[src/rtl/alu_pkg.sv]
// alu_pkg: shared ALU definitions (adder flag layout, result-stage buffer states)
package alu_pkg;
  localparam int FLAG_N = 3;
  localparam int FLAG_Z = 2;
  localparam int FLAG_C = 1;
  localparam int FLAG_V = 0;
  typedef enum logic [1:0] {
    BUF_EMPTY = 2'd0,
    BUF_ONE   = 2'd1,
    BUF_FULL  = 2'd2
  } buf_state_e;
  function automatic logic [3:0] add_flags(input logic [31:0] a, input logic [31:0] b, input logic [32:0] s);
    logic [3:0] f;
    f[FLAG_N] = s[31];
    f[FLAG_Z] = ~|s[31:0];
    f[FLAG_C] = s[32];
    f[FLAG_V] = (a[31] == b[31]) && (s[31] != a[31]);
    return f;
  endfunction
endpackage

[src/rtl/skid_buf2.sv]
// skid_buf2: two-entry skid buffer with registered in_ready/out_valid
module skid_buf2
  import alu_pkg::*;
#(
  parameter int W = 32
) (
  input  logic         clk,
  input  logic         rst,
  input  logic         in_valid_i,
  output logic         in_ready_o,
  input  logic [W-1:0] in_data_i,
  output logic         out_valid_o,
  input  logic         out_ready_i,
  output logic [W-1:0] out_data_o
);
  buf_state_e  state_q, state_d;
  logic [W-1:0] head_q, head_d, skid_q, skid_d;
  logic        in_ready_q, out_valid_q, in_xfer, out_xfer;
  assign in_xfer     = in_valid_i & in_ready_q;
  assign out_xfer    = out_valid_q & out_ready_i;
  assign in_ready_o  = in_ready_q;
  assign out_valid_o = out_valid_q;
  assign out_data_o  = head_q;
  always_comb begin
    state_d = state_q;
    head_d  = head_q;
    skid_d  = skid_q;
    case (state_q)
      BUF_EMPTY: begin
        state_d = in_xfer ? BUF_ONE : BUF_EMPTY;
        head_d  = in_xfer ? in_data_i : head_q;
      end
      BUF_ONE: begin
        state_d = (in_xfer & ~out_xfer) ? BUF_FULL : (out_xfer & ~in_xfer) ? BUF_EMPTY : BUF_ONE;
        head_d  = (in_xfer & out_xfer) ? in_data_i : head_q;
        skid_d  = (in_xfer & ~out_xfer) ? in_data_i : skid_q;
      end
      BUF_FULL: begin
        state_d = out_xfer ? BUF_ONE : BUF_FULL;
        head_d  = out_xfer ? skid_q : head_q;
      end
      default: state_d = BUF_EMPTY;
    endcase
  end
  // handshake outputs are registered from the next state so neither side sees a combinational path
  always_ff @(posedge clk or posedge rst) begin
    if (rst) begin
      state_q     <= BUF_EMPTY;
      head_q      <= '0;
      skid_q      <= '0;
      in_ready_q  <= 1'b1;
      out_valid_q <= 1'b0;
    end else begin
      state_q     <= state_d;
      head_q      <= head_d;
      skid_q      <= skid_d;
      in_ready_q  <= state_d != BUF_FULL;
      out_valid_q <= state_d != BUF_EMPTY;
    end
  end
endmodule

[src/rtl/alu_result_stage.sv]
// alu_result_stage: buffers adder results, holds the NZCV register and counts overflows
module alu_result_stage
  import alu_pkg::*;
#(
  parameter int WIDTH = 32,
  parameter int CNT_W = 16
) (
  input  logic             clk,
  input  logic             rst,
  input  logic             in_valid,
  output logic             in_ready,
  input  logic [WIDTH-1:0] in_result,
  input  logic [3:0]       in_flags,
  input  logic             in_setflags,
  output logic             out_valid,
  input  logic             out_ready,
  output logic [WIDTH-1:0] out_result,
  output logic [3:0]       out_flags,
  output logic [CNT_W-1:0] ovf_count
);
  logic [3:0]       flags_q, flags_d;
  logic [CNT_W-1:0] cnt_q, cnt_d;
  logic             set_xfer;
  skid_buf2 #(.W(WIDTH)) u_buf (
    .clk         (clk),
    .rst         (rst),
    .in_valid_i  (in_valid),
    .in_ready_o  (in_ready),
    .in_data_i   (in_result),
    .out_valid_o (out_valid),
    .out_ready_i (out_ready),
    .out_data_o  (out_result)
  );
  assign set_xfer = in_valid & in_ready & in_setflags;
  always_comb begin
    flags_d = set_xfer ? in_flags : flags_q;
    cnt_d   = (set_xfer & in_flags[FLAG_V] & ~&cnt_q) ? cnt_q + CNT_W'(1) : cnt_q;
  end
  always_ff @(posedge clk or posedge rst) begin
    if (rst) begin
      flags_q <= '0;
      cnt_q   <= '0;
    end else begin
      flags_q <= flags_d;
      cnt_q   <= cnt_d;
    end
  end
  assign out_flags = flags_q;
  assign ovf_count = cnt_q;
endmodule

[config.mk]
export PLATFORM = asap7
export DESIGN_NAME = alu_result_stage
export DESIGN_NICKNAME = d
export VERILOG_FILES = /design/src/rtl/alu_pkg.sv /design/src/rtl/skid_buf2.sv /design/src/rtl/alu_result_stage.sv
export SDC_FILE = /design/constraint.sdc
export NUM_CORES = 1
export LEC_CHECK = 0
export ABC_AREA = 0
export BUFFER_PORTS_ARGS = -buffer_cell BUFx2_ASAP7_75t_R
export CAP_MARGIN = 0
export CORE_ASPECT_RATIO = 0.6
export CORE_UTILIZATION = 50
export CORNER = TC
export CTS_CLUSTER_SIZE = 10
export DETAILED_ROUTE_END_ITERATION = 10
export PLACE_DENSITY = 0.77
export SYNTH_ARGS = -nofsm -noshare
export SYNTH_HDL_FRONTEND = slang
export SYNTH_SLANG_ARGS = --single-unit
[constraint.sdc]
# times in ps, capacitances in fF
create_clock -name clk -period 320 [get_ports clk]
set_input_delay 16 -clock clk [delete_from_list [all_inputs] [get_ports clk]]
set_output_delay 16 -clock clk [all_outputs]
set_load 5 [all_outputs]
[asap7_excerpts/config.mk]
# From asap7/config.mk (excerpt)
# A value set with ?= is a default, which the design's own settings replace.
export DONT_USE_CELLS          = *x1p*_ASAP7* *xp*_ASAP7*
export DONT_USE_CELLS          += SDF* ICG*
export IO_PLACER_H             ?= M4
export IO_PLACER_V             ?= M5
export PLACE_DENSITY ?= 0.60
export MIN_ROUTING_LAYER       ?= M2
export MIN_CLK_ROUTING_LAYER   ?= M4
export MAX_ROUTING_LAYER       ?= M7
[asap7_excerpts/tech.lef]
# From asap7/lef/asap7_tech_1x_201209.lef (excerpt)
LAYER M2
  TYPE ROUTING ;
  DIRECTION HORIZONTAL ;
  WIDTH 0.018 ;
  PITCH 0.045 0.036 ;
END M2
LAYER M3
  TYPE ROUTING ;
  DIRECTION VERTICAL ;
  PITCH 0.036 ;
  WIDTH 0.018 ;
END M3
LAYER M4
  TYPE ROUTING ;
  DIRECTION HORIZONTAL ;
  PITCH 0.048 ;
  WIDTH 0.024 ;
END M4
LAYER M5
  TYPE ROUTING ;
  DIRECTION VERTICAL ;
  PITCH 0.048 ;
  WIDTH 0.024 ;
END M5
LAYER M6
  TYPE ROUTING ;
  DIRECTION HORIZONTAL ;
  PITCH 0.064 ;
  WIDTH 0.032 ;
END M6
LAYER M7
  TYPE ROUTING ;
  DIRECTION VERTICAL ;
  PITCH 0.064 ;
  WIDTH 0.032 ;
  TYPE ROUTING ;
  DIRECTION VERTICAL ;
END M7
# From asap7/lef/asap7sc7p5t_28_R_1x_220121a.lef (excerpt)
SITE asap7sc7p5t
  CLASS CORE ;
  SIZE 0.054 BY 0.270 ;
END asap7sc7p5t
[asap7_excerpts/setRC.tcl]
# From asap7/setRC.tcl (excerpt)
# Resistance in kohm and capacitance in fF, per um of wire. Final timing uses extracted values instead.
set_layer_rc -layer M2 -resistance 4.62311E-02 -capacitance 1.84542E-01
set_layer_rc -layer M3 -resistance 3.63251E-02 -capacitance 1.53955E-01
set_layer_rc -layer M4 -resistance 2.03083E-02 -capacitance 1.89434E-01
set_layer_rc -layer M5 -resistance 1.93005E-02 -capacitance 1.71593E-01
set_layer_rc -layer M6 -resistance 1.18619E-02 -capacitance 1.76146E-01
set_layer_rc -layer M7 -resistance 1.25311E-02 -capacitance 1.47030E-01
set_wire_rc -signal -resistance 3.23151E-02 -capacitance 1.73323E-01
set_wire_rc -clock -resistance 5.13971E-02 -capacitance 1.44549E-01
[asap7_excerpts/cells.lib]
/* Parts of the Liberty data used for synthesis and timing (excerpt, values as in the source). It
   holds, for a selection of cell families, the type with the most instances after synthesis of the
   first run. It also covers part of the worst setup path after layout of the first run. Some of
   that path's arcs have their delay table, with only the index points near the path's slews and
   loads. Where several tables fit an arc's edges, the slowest sets its delay; tables that set no
   delay on this path are left out. The other tables are samples, cut to their first index points.
   Units and nominal conditions, the same in each file, are given once. Other cells, attributes and
   tables are omitted. */
/* asap7/lib/NLDM/asap7sc7p5t_AO_RVT_TT_nldm_211120.lib.gz */
library (asap7sc7p5t_AO_RVT_TT_nldm_211120) {
  delay_model : table_lookup;
  capacitive_load_unit (1,ff);
  leakage_power_unit : "1pW";
  time_unit : "1ps";
  voltage_unit : "1V";
  nom_temperature : 25;
  nom_voltage : 0.7;
  operating_conditions (PVT_0P7V_25C) {
    process : 1;
    temperature : 25;
    voltage : 0.7;
  }
  lu_table_template (delay_template_7x7_x1) {
    variable_1 : input_net_transition;
    variable_2 : total_output_net_capacitance;
  }
  cell (AO21x1_ASAP7_75t_R) {
    area : 0.08748;
    leakage_power () {
      value : 121.333;
    }
    pin (Y) {
      direction : output;
      function : "(A1 * A2) + (B)";
      timing () {
        related_pin : "A1";
        timing_sense : positive_unate;
        timing_type : combinational;
        cell_fall (delay_template_7x7_x1) {
          index_1 ("80, 160, 320");
          index_2 ("0.72, 1.44");
          values ( \
            "37.4254, 40.6912", \
            "47.9508, 51.4268", \
            "62.997, 66.9094" \
          );
        }
      }
    }
    pin (A1) {
      direction : input;
      capacitance : 0.556025;
    }
    pin (A2) {
      direction : input;
      capacitance : 0.57002;
    }
    pin (B) {
      direction : input;
      capacitance : 0.570737;
    }
  }
}
/* asap7/lib/NLDM/asap7sc7p5t_INVBUF_RVT_TT_nldm_220122.lib.gz */
library (asap7sc7p5t_INVBUF_RVT_TT_nldm_211120) {
  lu_table_template (delay_template_7x7_x1) {
    variable_1 : input_net_transition;
    variable_2 : total_output_net_capacitance;
  }
  cell (INVx1_ASAP7_75t_R) {
    area : 0.04374;
    leakage_power () {
      value : 51.1588;
    }
    pin (Y) {
      direction : output;
      function : "!A";
      timing () {
        related_pin : "A";
        timing_sense : negative_unate;
        timing_type : combinational;
        cell_rise (delay_template_7x7_x1) {
          index_1 ("20, 40");
          index_2 ("0.72, 1.44");
          values ( \
            "11.5932, 15.2686", \
            "15.6899, 20.6986" \
          );
        }
      }
    }
    pin (A) {
      direction : input;
      capacitance : 0.619928;
    }
  }
}
/* asap7/lib/NLDM/asap7sc7p5t_OA_RVT_TT_nldm_211120.lib.gz */
library (asap7sc7p5t_OA_RVT_TT_nldm_211120) {
  lu_table_template (delay_template_7x7_x1) {
    variable_1 : input_net_transition;
    variable_2 : total_output_net_capacitance;
  }
  cell (OA21x2_ASAP7_75t_R) {
    area : 0.10206;
    leakage_power () {
      value : 177.822;
    }
    pin (Y) {
      direction : output;
      function : "(A1 * B) + (A2 * B)";
    }
    pin (A1) {
      direction : input;
      capacitance : 0.554684;
    }
    pin (A2) {
      direction : input;
      capacitance : 0.584891;
    }
    pin (B) {
      direction : input;
      capacitance : 0.572654;
    }
  }
  cell (OAI21x1_ASAP7_75t_R) {
    area : 0.11664;
    pin (Y) {
      direction : output;
      function : "(!A1 * !A2) + (!B)";
      timing () {
        related_pin : "B";
        timing_sense : negative_unate;
        timing_type : combinational;
        when : "(!A1 * A2)";
        cell_fall (delay_template_7x7_x1) {
          index_1 ("80, 160, 320");
          index_2 ("23.04, 46.08");
          values ( \
            "96.8758, 162.109", \
            "123.983, 189.428", \
            "164.733, 242.815" \
          );
        }
      }
    }
    pin (A1) {
      direction : input;
      capacitance : 1.1124;
    }
    pin (A2) {
      direction : input;
      capacitance : 0.952497;
    }
    pin (B) {
      direction : input;
      capacitance : 1.25069;
    }
  }
}
/* asap7/lib/NLDM/asap7sc7p5t_SEQ_RVT_TT_nldm_220123.lib */
library (asap7sc7p5t_SEQ_RVT_TT_nldm_220123) {
  lu_table_template (delay_template_7x7) {
    variable_1 : input_net_transition;
    variable_2 : total_output_net_capacitance;
  }
  power_lut_template (passive_power_template_7x1) {
    variable_1 : input_transition_time;
  }
  cell (DFFASRHQNx1_ASAP7_75t_R) {
    area : 0.37908;
    leakage_power () {
      value : 288.555;
    }
    pin (QN) {
      direction : output;
      function : "IQN";
      timing () {
        related_pin : "CLK";
        timing_sense : non_unate;
        timing_type : rising_edge;
        cell_fall (delay_template_7x7) {
          index_1 ("20, 40");
          index_2 ("0.72, 1.44, 2.88");
          values ( \
            "57.3852, 63.2169, 72.3062", \
            "63.0432, 68.8819, 77.9739" \
          );
        }
      }
    }
    pin (CLK) {
      direction : input;
      capacitance : 0.462899;
      internal_power () {
        when : "(!D * !RESETN * !SETN * !QN)";
        rise_power (passive_power_template_7x1) {
          index_1 ("5, 10, 20");
          values ( \
            "0.267014, 0.264108, 0.259228" \
          );
        }
      }
    }
    pin (D) {
      direction : input;
      capacitance : 0.561679;
    }
    pin (RESETN) {
      direction : input;
      capacitance : 0.73979;
    }
    pin (SETN) {
      direction : input;
      capacitance : 1.07945;
    }
    ff (IQN,IQNN) {
      clear : "!SETN";
      clocked_on : "CLK";
      next_state : "!D";
      preset : "!RESETN";
    }
  }
}
/* asap7/lib/NLDM/asap7sc7p5t_SIMPLE_RVT_TT_nldm_211120.lib.gz */
library (asap7sc7p5t_SIMPLE_RVT_TT_nldm_211120) {
  lu_table_template (delay_template_7x7_x1) {
    variable_1 : input_net_transition;
    variable_2 : total_output_net_capacitance;
  }
  cell (OR3x1_ASAP7_75t_R) {
    area : 0.08748;
    leakage_power () {
      value : 98.7865;
    }
    pin (Y) {
      direction : output;
      function : "(A) + (B) + (C)";
    }
    pin (A) {
      direction : input;
      capacitance : 0.591509;
    }
    pin (B) {
      direction : input;
      capacitance : 0.553062;
    }
    pin (C) {
      direction : input;
      capacitance : 0.553348;
    }
  }
  cell (OR4x1_ASAP7_75t_R) {
    area : 0.10206;
    pin (Y) {
      direction : output;
      function : "(A) + (B) + (C) + (D)";
      timing () {
        related_pin : "C";
        timing_sense : positive_unate;
        timing_type : combinational;
        cell_rise (delay_template_7x7_x1) {
          index_1 ("10, 20, 40");
          index_2 ("5.76, 11.52, 23.04");
          values ( \
            "36.6809, 59.4582, 104.887", \
            "39.8909, 62.6839, 108.118", \
            "44.5532, 67.3715, 112.813" \
          );
        }
      }
    }
    pin (A) {
      direction : input;
      capacitance : 0.596175;
    }
    pin (B) {
      direction : input;
      capacitance : 0.551855;
    }
    pin (C) {
      direction : input;
      capacitance : 0.547777;
    }
    pin (D) {
      direction : input;
      capacitance : 0.567232;
    }
  }
}
== Cells and area after synthesis of the first run, for the excerpt's cell types ==
Instances and area
  INVx1: number 94, area of all instances 4.112 sq um
  DFFASRHQNx1: number 88, area of all instances 33.359 sq um
  AO21x1: number 67, area of all instances 5.861 sq um
  OA21x2: number 40, area of all instances 4.082 sq um
  OR3x1: number 38, area of all instances 3.324 sq um
  OR4x1: number 8, area of all instances 0.816 sq um
  OAI21x1: number 2, area of all instances 0.233 sq um
  types not in the excerpt (19): number 148, area of all instances 14.857 sq um
  total: number 485, area of all instances 66.645 sq um

== Slew, load and delay along the final worst setup path of the first run ==
With extracted wires. A load is pins plus wire; the timer also models wire resistance, so a delay can differ from the table's value at that load.
Start of the path
  path type: flip-flop to flip-flop
  clock arrival at the launching flip-flop: 63.4 ps
Arcs
  DFFASRHQNx1: timing arc CLK -> QN, edges rise -> fall, wire delay to the input 0.0 ps, input transition 23.7 ps, fanout 2, output load 1.40 fF, cell delay 63.9 ps, arrival at the output 127.3 ps
  INVx1: timing arc A -> Y, edges fall -> rise, wire delay to the input 0.1 ps, input transition 27.2 ps, fanout 2, output load 1.25 fF, cell delay 16.1 ps, arrival at the output 143.5 ps
  OR4x1: timing arc C -> Y, edges rise -> rise, wire delay to the input 0.1 ps, input transition 18.3 ps, fanout 13, output load 9.08 fF, cell delay 51.2 ps, arrival at the output 194.8 ps
  OAI21x1: timing arc B -> Y, edges rise -> fall, wire delay to the input 0.8 ps, input transition 87.5 ps, fanout 32, output load 23.43 fF, cell delay 96.0 ps, arrival at the output 291.7 ps
  AO21x1: timing arc A1 -> Y, edges fall -> fall, wire delay to the input 11.5 ps, input transition 168.5 ps, fanout 1, output load 0.82 fF, cell delay 49.2 ps, arrival at the output 352.3 ps
At the end point
  arrival: 352.5 ps
  required time: 379.3 ps
  path slack: 26.8 ps

==> impl_metrics.env, run 1 <==
export IMPL_hold_class="in2reg"
export IMPL_nets=739
export IMPL_die_height_um=10.9
export IMPL_worst_slew_pin_slew_ps=225
export IMPL_ys_seq_area_share_pct=50.1
export IMPL_fillers=714
export IMPL_dp_hpwl_um=999
export IMPL_start_util_pct=51.9
export IMPL_grt_pass1_wl_um=2330
export IMPL_antenna_left=0
export IMPL_drtIter0Drc=194
export IMPL_skew_ps=4.86
export IMPL_cts_tree="built"
export IMPL_synth_avg_cell_area_um2=0.137
export IMPL_crit_path_max_fanout=32
export IMPL_coreArea_um2=128
export IMPL_leakage_nw=56.5
export IMPL_cp_data_arrival_time_ps=352
export IMPL_grt_ovfl_total=0
export IMPL_grt_pass1_vias=4834
export IMPL_synth_flop_cell="DFFASRHQNx1"
export IMPL_vias_per_cell=6.93
export IMPL_ys_seq_elements=88
export IMPL_max_vdd_ir_drop_mv=7.15
export IMPL_maxCapViolations=0
export IMPL_grt_max_degree=68
export IMPL_min_period_ps=293
export IMPL_placedCellCount=708
export IMPL_wl_per_cell_um=1.92
export IMPL_h_tree_depth=3
export IMPL_ys_async_sr_fraction_pct=100
export IMPL_max_slew_margin_rel_pct=29.6
export IMPL_rsz0062_at_grt="no"
export IMPL_drc=0
export IMPL_drv_slew=0
export IMPL_num_vias=5312
export IMPL_p_total_mw=1.75
export IMPL_startpoint_type="register"
export IMPL_die_w_um=16.9
export IMPL_dr_pass1_iters=4
export IMPL_wl_um=1470
export IMPL_post_place_ws_ps=33.6
export IMPL_cts_root_buf="BUFx4"
export IMPL_cts_setup_buffers=0
export IMPL_yosysWarnings=1
export IMPL_multi_input_area_um2=26.6
export IMPL_clkTransAtPathRegs_ps=27
export IMPL_finalSetupViolations=0
export IMPL_clockBufferDepth=2
export IMPL_setup_worst_path_class="reg2reg"
export IMPL_post_route_worst_setup_slack_ps=26.8
export IMPL_fmax_mhz=3410
export IMPL_ff_latch_area_um2=33.4
export IMPL_antenna_cells=0
export IMPL_crit_required_ps=379
export IMPL_io_buffers=94
export IMPL_endpoint_kind="register"
export IMPL_area_growth_pct=24.5
export IMPL_synth_area_um2=66.6
export IMPL_final_cells=767
export IMPL_place_gp_congestion=0.558
export IMPL_rows=32
export IMPL_outcome="completed"
export IMPL_clock_latency_ps=65
export IMPL_tns_ps=0
export IMPL_cts_sinks=88
export IMPL_dieArea_um2=185
export IMPL_pin_count=95
export IMPL_min_period_over_period_pct=91.6
export IMPL_synth_distinct_cells=26
export IMPL_grt_use_total_pct=9.63
export IMPL_powerDensity_nw_per_um2=21100
export IMPL_cts_made_buffers=9
export IMPL_final_layout_size_suffix_gt1_share_pct=36.8
export IMPL_hold_viol=0
export IMPL_syn_inst=485
cell usage in the layout (no fill, tap or decap), drive strengths merged, types with 3 or more instances in the layout:
cell type	instances
OR3	38
AND3	34
BUF	164
TIEHI	88
DFFASRHQN	88
NOR2	7
OA21	40
NAND2	7
OR2	3
AO21	67
INV	95
OR5	3
OR4	10
OA211	36
XNOR2	12
what timing repair did:
action,CTS,global route
endpoints found under the hold margin,112,1
gates resized for setup,0,0
hold buffers,42,1
path summary, 6_finish.rpt:
path                                        endpoint  cells past startpoint        startpoint  slack (ps)
worst max-delay path            u_buf.out_data_o[20]                      4  u_buf.state_q[0]          27
worst min-delay path                    out_flags[2]                      4       in_flags[2]           3
worst max register to register  u_buf.out_data_o[20]                      4  u_buf.state_q[0]          27
worst min register to register         ovf_count[15]                      1     ovf_count[15]          59
max in group asynchronous           u_buf.skid_q[23]                      5               rst         214
min in group asynchronous       u_buf.out_data_o[21]                      4               rst          11
through the flow:
stage	instance area (µm²)	util, %	hold slack, ps
3_3_place_gp	78.0	60.8	43.3
4_1_cts	82.9	64.6	2.85
3_5_place_dp	78.0	60.8	43.3
6_report	83.0	64.7	3.34
5_1_grt	83.0	64.7	0.240
2_1_floorplan	70.5	-	26.7
cell families after synthesis:
group,share of synthesized area (%)
AOI/OAI and AO/OA,22.4
xor gates and xnor gates,2.93
other,0.0656
DFF,50.1
and+or+nand+nor,14.6
buffers and inverters,9.95
metal layers:
metal	vias up	track usage [%]	wire, µm
M7	-	0	0
M6	0	0	2
M5	2	2.88	61
M4	70	3.50	213
M3	445	17.4	664
M2	2834	23.9	529
M1	1961	-	-
worst max-delay path, stage by stage, from the launching register on:
cell         delay [ps]
DFFASRHQNx1          64
INVx1                16
OR4x1                51
OAI21x1              96
AO21x1               49
power by group:
group | switching, mW | internal [mW]
Sequential | 0.0621 | 0.531
Combinational | 0.535 | 0.411
Clock | 0.106 | 0.105
Total | 0.703 | 1.05
cells in the mapped netlist (3+ instances only):
library cell	count	area, µm²
OR4x1	8	0.816
INVx1	94	4.11
OA211x2	36	4.20
AO21x1	67	5.86
BUFx3	3	0.262
OR2x2	3	0.262
DFFASRHQNx1	88	33.4
BUFx2	31	2.26
OR5x1	3	0.350
OA21x2	40	4.08
NAND2x1	7	0.612
OR3x1	38	3.32
XNOR2x2	10	1.60
NOR2x1	7	0.612
AND3x1	34	2.97
flip-flops by register name, indices dropped and copies added, names as in the netlist:
name and count:
out_flags 4, ovf_count 16, u_buf.in_ready_o 1, u_buf.out_data_o 32, u_buf.out_valid_o 1, u_buf.skid_q 32
u_buf.state_q 2
cell type report:
class | instances | area share, %
clock buffer | 15 | 2.20
sequential | 88 | 40.2
tap | 64 | 2.25
clock inverter | 1 | 0.0878
timing repair buffer | 149 | 13.6
inverter | 94 | 4.99
multi-input combinational | 268 | 32.1
tie | 88 | 4.64
Power figures use the tool's default switching activity.
==> run 2: changes to the inputs <==
- ABC_AREA: 0 -> 1
- PLACE_DENSITY: 0.77 -> 0.76
==> impl_metrics.env, run 2 <==
export IMPL_dp_hpwl_um=959
export IMPL_crit_family="simple AND/OR/NAND/NOR gates"
export IMPL_final_cell_mix="BUFx2 (142), INVx1 (125), NOR2x1 (91), DFFASRHQNx1 (88), TIEHIx1 (88)"
export IMPL_worstReg2RegEnd="ovf_count[0]"
export IMPL_worst_path_max_delay_cell="DFFASRHQNx1"
export IMPL_cts_tree="built"
export IMPL_synth_cells_most_frequent="INVx1 (126), NOR2x1 (91), DFFASRHQNx1 (88), AO21x1 (69), NAND2x1 (55)"
export IMPL_skew_ps=4.99
export IMPL_outcome="completed"
export IMPL_cts_made_buffers=9
export IMPL_route_m3_wl_um=598
export IMPL_rsz0062_at_grt="no"
export IMPL_min_period_ps=292
export IMPL_area_growth_pct=24.7
export IMPL_max_vdd_ir_drop_mv=7.23
export IMPL_fin_hold_ws_ps=2.97
export IMPL_endpoint_kind="register"
export IMPL_final_common_cell="BUFx2"
export IMPL_pin_count=95
export IMPL_dieArea_um2=194
export IMPL_fillers=715
export IMPL_ff_latch_area_um2=33.4
export IMPL_multi_input_area_um2=29.7
export IMPL_antenna_left=0
export IMPL_rows=33
export IMPL_cp_common_cell="NAND2x2"
export IMPL_crit_required_ps=369
export IMPL_tns_ps=0
export IMPL_hold_class="in2reg"
export IMPL_dpl_instance_area_um2=82.6
export IMPL_coreArea_um2=136
export IMPL_min_period_over_period_pct=91.2
export IMPL_syn_inst=545
export IMPL_grt_use_total_pct=8.63
export IMPL_startpoint_type="register"
export IMPL_clockBufferDepth=2
export IMPL_grt_ovfl_total=0
export IMPL_wl_m2_um=530
export IMPL_die_w_um=17.3
export IMPL_clock_latency_ps=66
export IMPL_drc=0
export IMPL_ys_seq_area_share_pct=47.3
export IMPL_wl_um=1330
export IMPL_grt_pass1_vias=4688
export IMPL_start_util_pct=51.8
export IMPL_cpPeakStageDelay_ps=70
export IMPL_fmax_mhz=3430
export IMPL_powerDensity_nw_per_um2=19700
export IMPL_grt_max_degree=66
export IMPL_maxCapViolations=0
export IMPL_cts_sinks=88
export IMPL_ys_async_sr_fraction_pct=100
export IMPL_finalInstanceArea_um2=88.1
export IMPL_routed_top_layer="M5"
export IMPL_drtIter0Drc=102
export IMPL_place_gp_congestion=0.561
export IMPL_leakage_nw=58.9
export IMPL_crit_path_max_fanout=14
export IMPL_min_to="u_buf.state_q[0]"
export IMPL_synth_top_cell_by_area="DFFASRHQNx1"
export IMPL_drv_slew=0
export IMPL_regToRegSetupSlack_ps=28
export IMPL_min_path_cells=5
export IMPL_nets=815
export IMPL_dr_pass1_iters=3
export IMPL_wl_per_cell_um=1.57
export IMPL_post_route_worst_setup_slack_ps=28.2
export IMPL_reg2regPathDepth=7
export IMPL_h_tree_depth=3
export IMPL_clkTransAtPathRegs_ps=29
export IMPL_finalSetupViolations=0
export IMPL_synth_top_area_share_pct=47.3
export IMPL_post_place_ws_ps=36.8
export IMPL_cp_data_arrival_time_ps=341
export IMPL_crit_buf_inv=2
export IMPL_setup_worst_path_class="reg2reg"
export IMPL_synthTopCellsByArea="DFFASRHQNx1 (47%), NOR2x1 (11%), AO21x1 (8.6%)"
export IMPL_hold_viol=0
export IMPL_path_cells="INVx4 -> NAND2x2 -> NOR2x2 -> NAND2x2 -> AOI21x1 -> BUFx3 -> XOR2x2"
export IMPL_num_vias=5004
export IMPL_r2r_start="u_buf.in_ready_o"
export IMPL_final_layout_size_suffix_gt1_share_pct=29.5
export IMPL_synth_flop_cell="DFFASRHQNx1"
export IMPL_worst_slew_pin_slew_ps=127
export IMPL_yosysWarnings=1
export IMPL_max_slew_margin_rel_pct=60.4
export IMPL_synth_distinct_cells=24
export IMPL_synth_avg_cell_area_um2=0.130
export IMPL_synth_area_um2=70.6
export IMPL_io_buffers=94
export IMPL_cts_root_buf="BUFx4"
export IMPL_dr_wl_m4_um=147
export IMPL_worstHoldStart="in_valid"
export IMPL_antenna_cells=0
export IMPL_grt_pass1_wl_um=2190
export IMPL_die_height_um=11.2
export IMPL_ys_seq_elements=88
export IMPL_yosysMostFrequentCell="INVx1"
export IMPL_vias_per_cell=5.92
export IMPL_utilization_pct=64.7
-- run 2: changes by cell type in the layout (fill, tap and decap cells not counted), sizes merged, moves of 10 or more --
| cell | delta |
|---|---|
| OR3 | -38 |
| XOR2 | +10 |
| XNOR2 | -12 |
| AND3 | -31 |
| OA211 | -36 |
| OAI21 | +14 |
| INV | +38 |
| NOR2 | +88 |
| NAND2 | +53 |
| OR4 | -10 |
-- run 2: repair_timing --
action	CTS	global route
resized for setup	0	0
setup buffers	0	0
hold buffers	48	0
hold endpoints to repair	110	0
-- run 2: report_power, final --
group	total [mW]	switching [mW]	internal [mW]
Combinational	0.947	0.568	0.379
Sequential	0.593	0.0671	0.526
Clock	0.197	0.123	0.0731
Total	1.74	0.759	0.979
-- run 2: routing by layer --
layer | vias to the layer above | track usage [%]
M1 | 1995 | -
M2 | 2664 | 20.7
M3 | 286 | 16.0
M4 | 59 | 3.50
M5 | 0 | 2.33
M6 | 0 | 0
M7 | - | 0
-- run 2: how the worst max path moves through the flow --
| stage | startpoint | to | slack, ps | depth (start not counted) |
|---|---|---|---|---|
| after floorplan | ovf_count[2] | ovf_count[2] | 40 | 7 |
| after global placement | u_buf.in_ready_o | ovf_count[0] | 44 | 7 |
| after detailed placement | u_buf.in_ready_o | ovf_count[10] | 37 | 8 |
| after CTS | u_buf.in_ready_o | ovf_count[0] | 32 | 7 |
| after global routing | u_buf.in_ready_o | ovf_count[0] | 20 | 7 |
| final | u_buf.in_ready_o | ovf_count[0] | 28 | 7 |
-- run 2: final cells by class --
type                       count  share of cell area [%]
tie                           88                    4.37
inverter                     128                    6.46
sequential                    88                    37.9
timing repair buffer         153                    13.2
multi-input combinational    306                    33.7
clock inverter                 6                   0.944
tap                           66                    2.19
clock buffer                  10                    1.24
-- run 2: kinds of logic after synthesis --
logic type             count (synthesis)  synth area share, %
other                                  1               0.0620
AO/OA/AOI/OAI                        127                 17.4
buffers and inverters                150                 10.7
flip-flops                            88                 47.3
XOR/XNOR                              10                 2.27
AND/OR/NAND/NOR                      169                 22.3
-- run 2: worst reg2reg max path: stages, from the launching register on --
cell	delay, ps
DFFASRHQNx1	70
INVx4	12
NAND2x2	18
NOR2x2	28
NAND2x2	38
AOI21x1	22
BUFx3	40
XOR2x2	47
-- run 2: stage by stage --
stage	total power, mW	instances
after floorplan	1.37	632
after global placement	1.53	781
after detailed placement	1.54	781
after CTS	1.75	845
after global routing	1.80	845
final	1.74	845
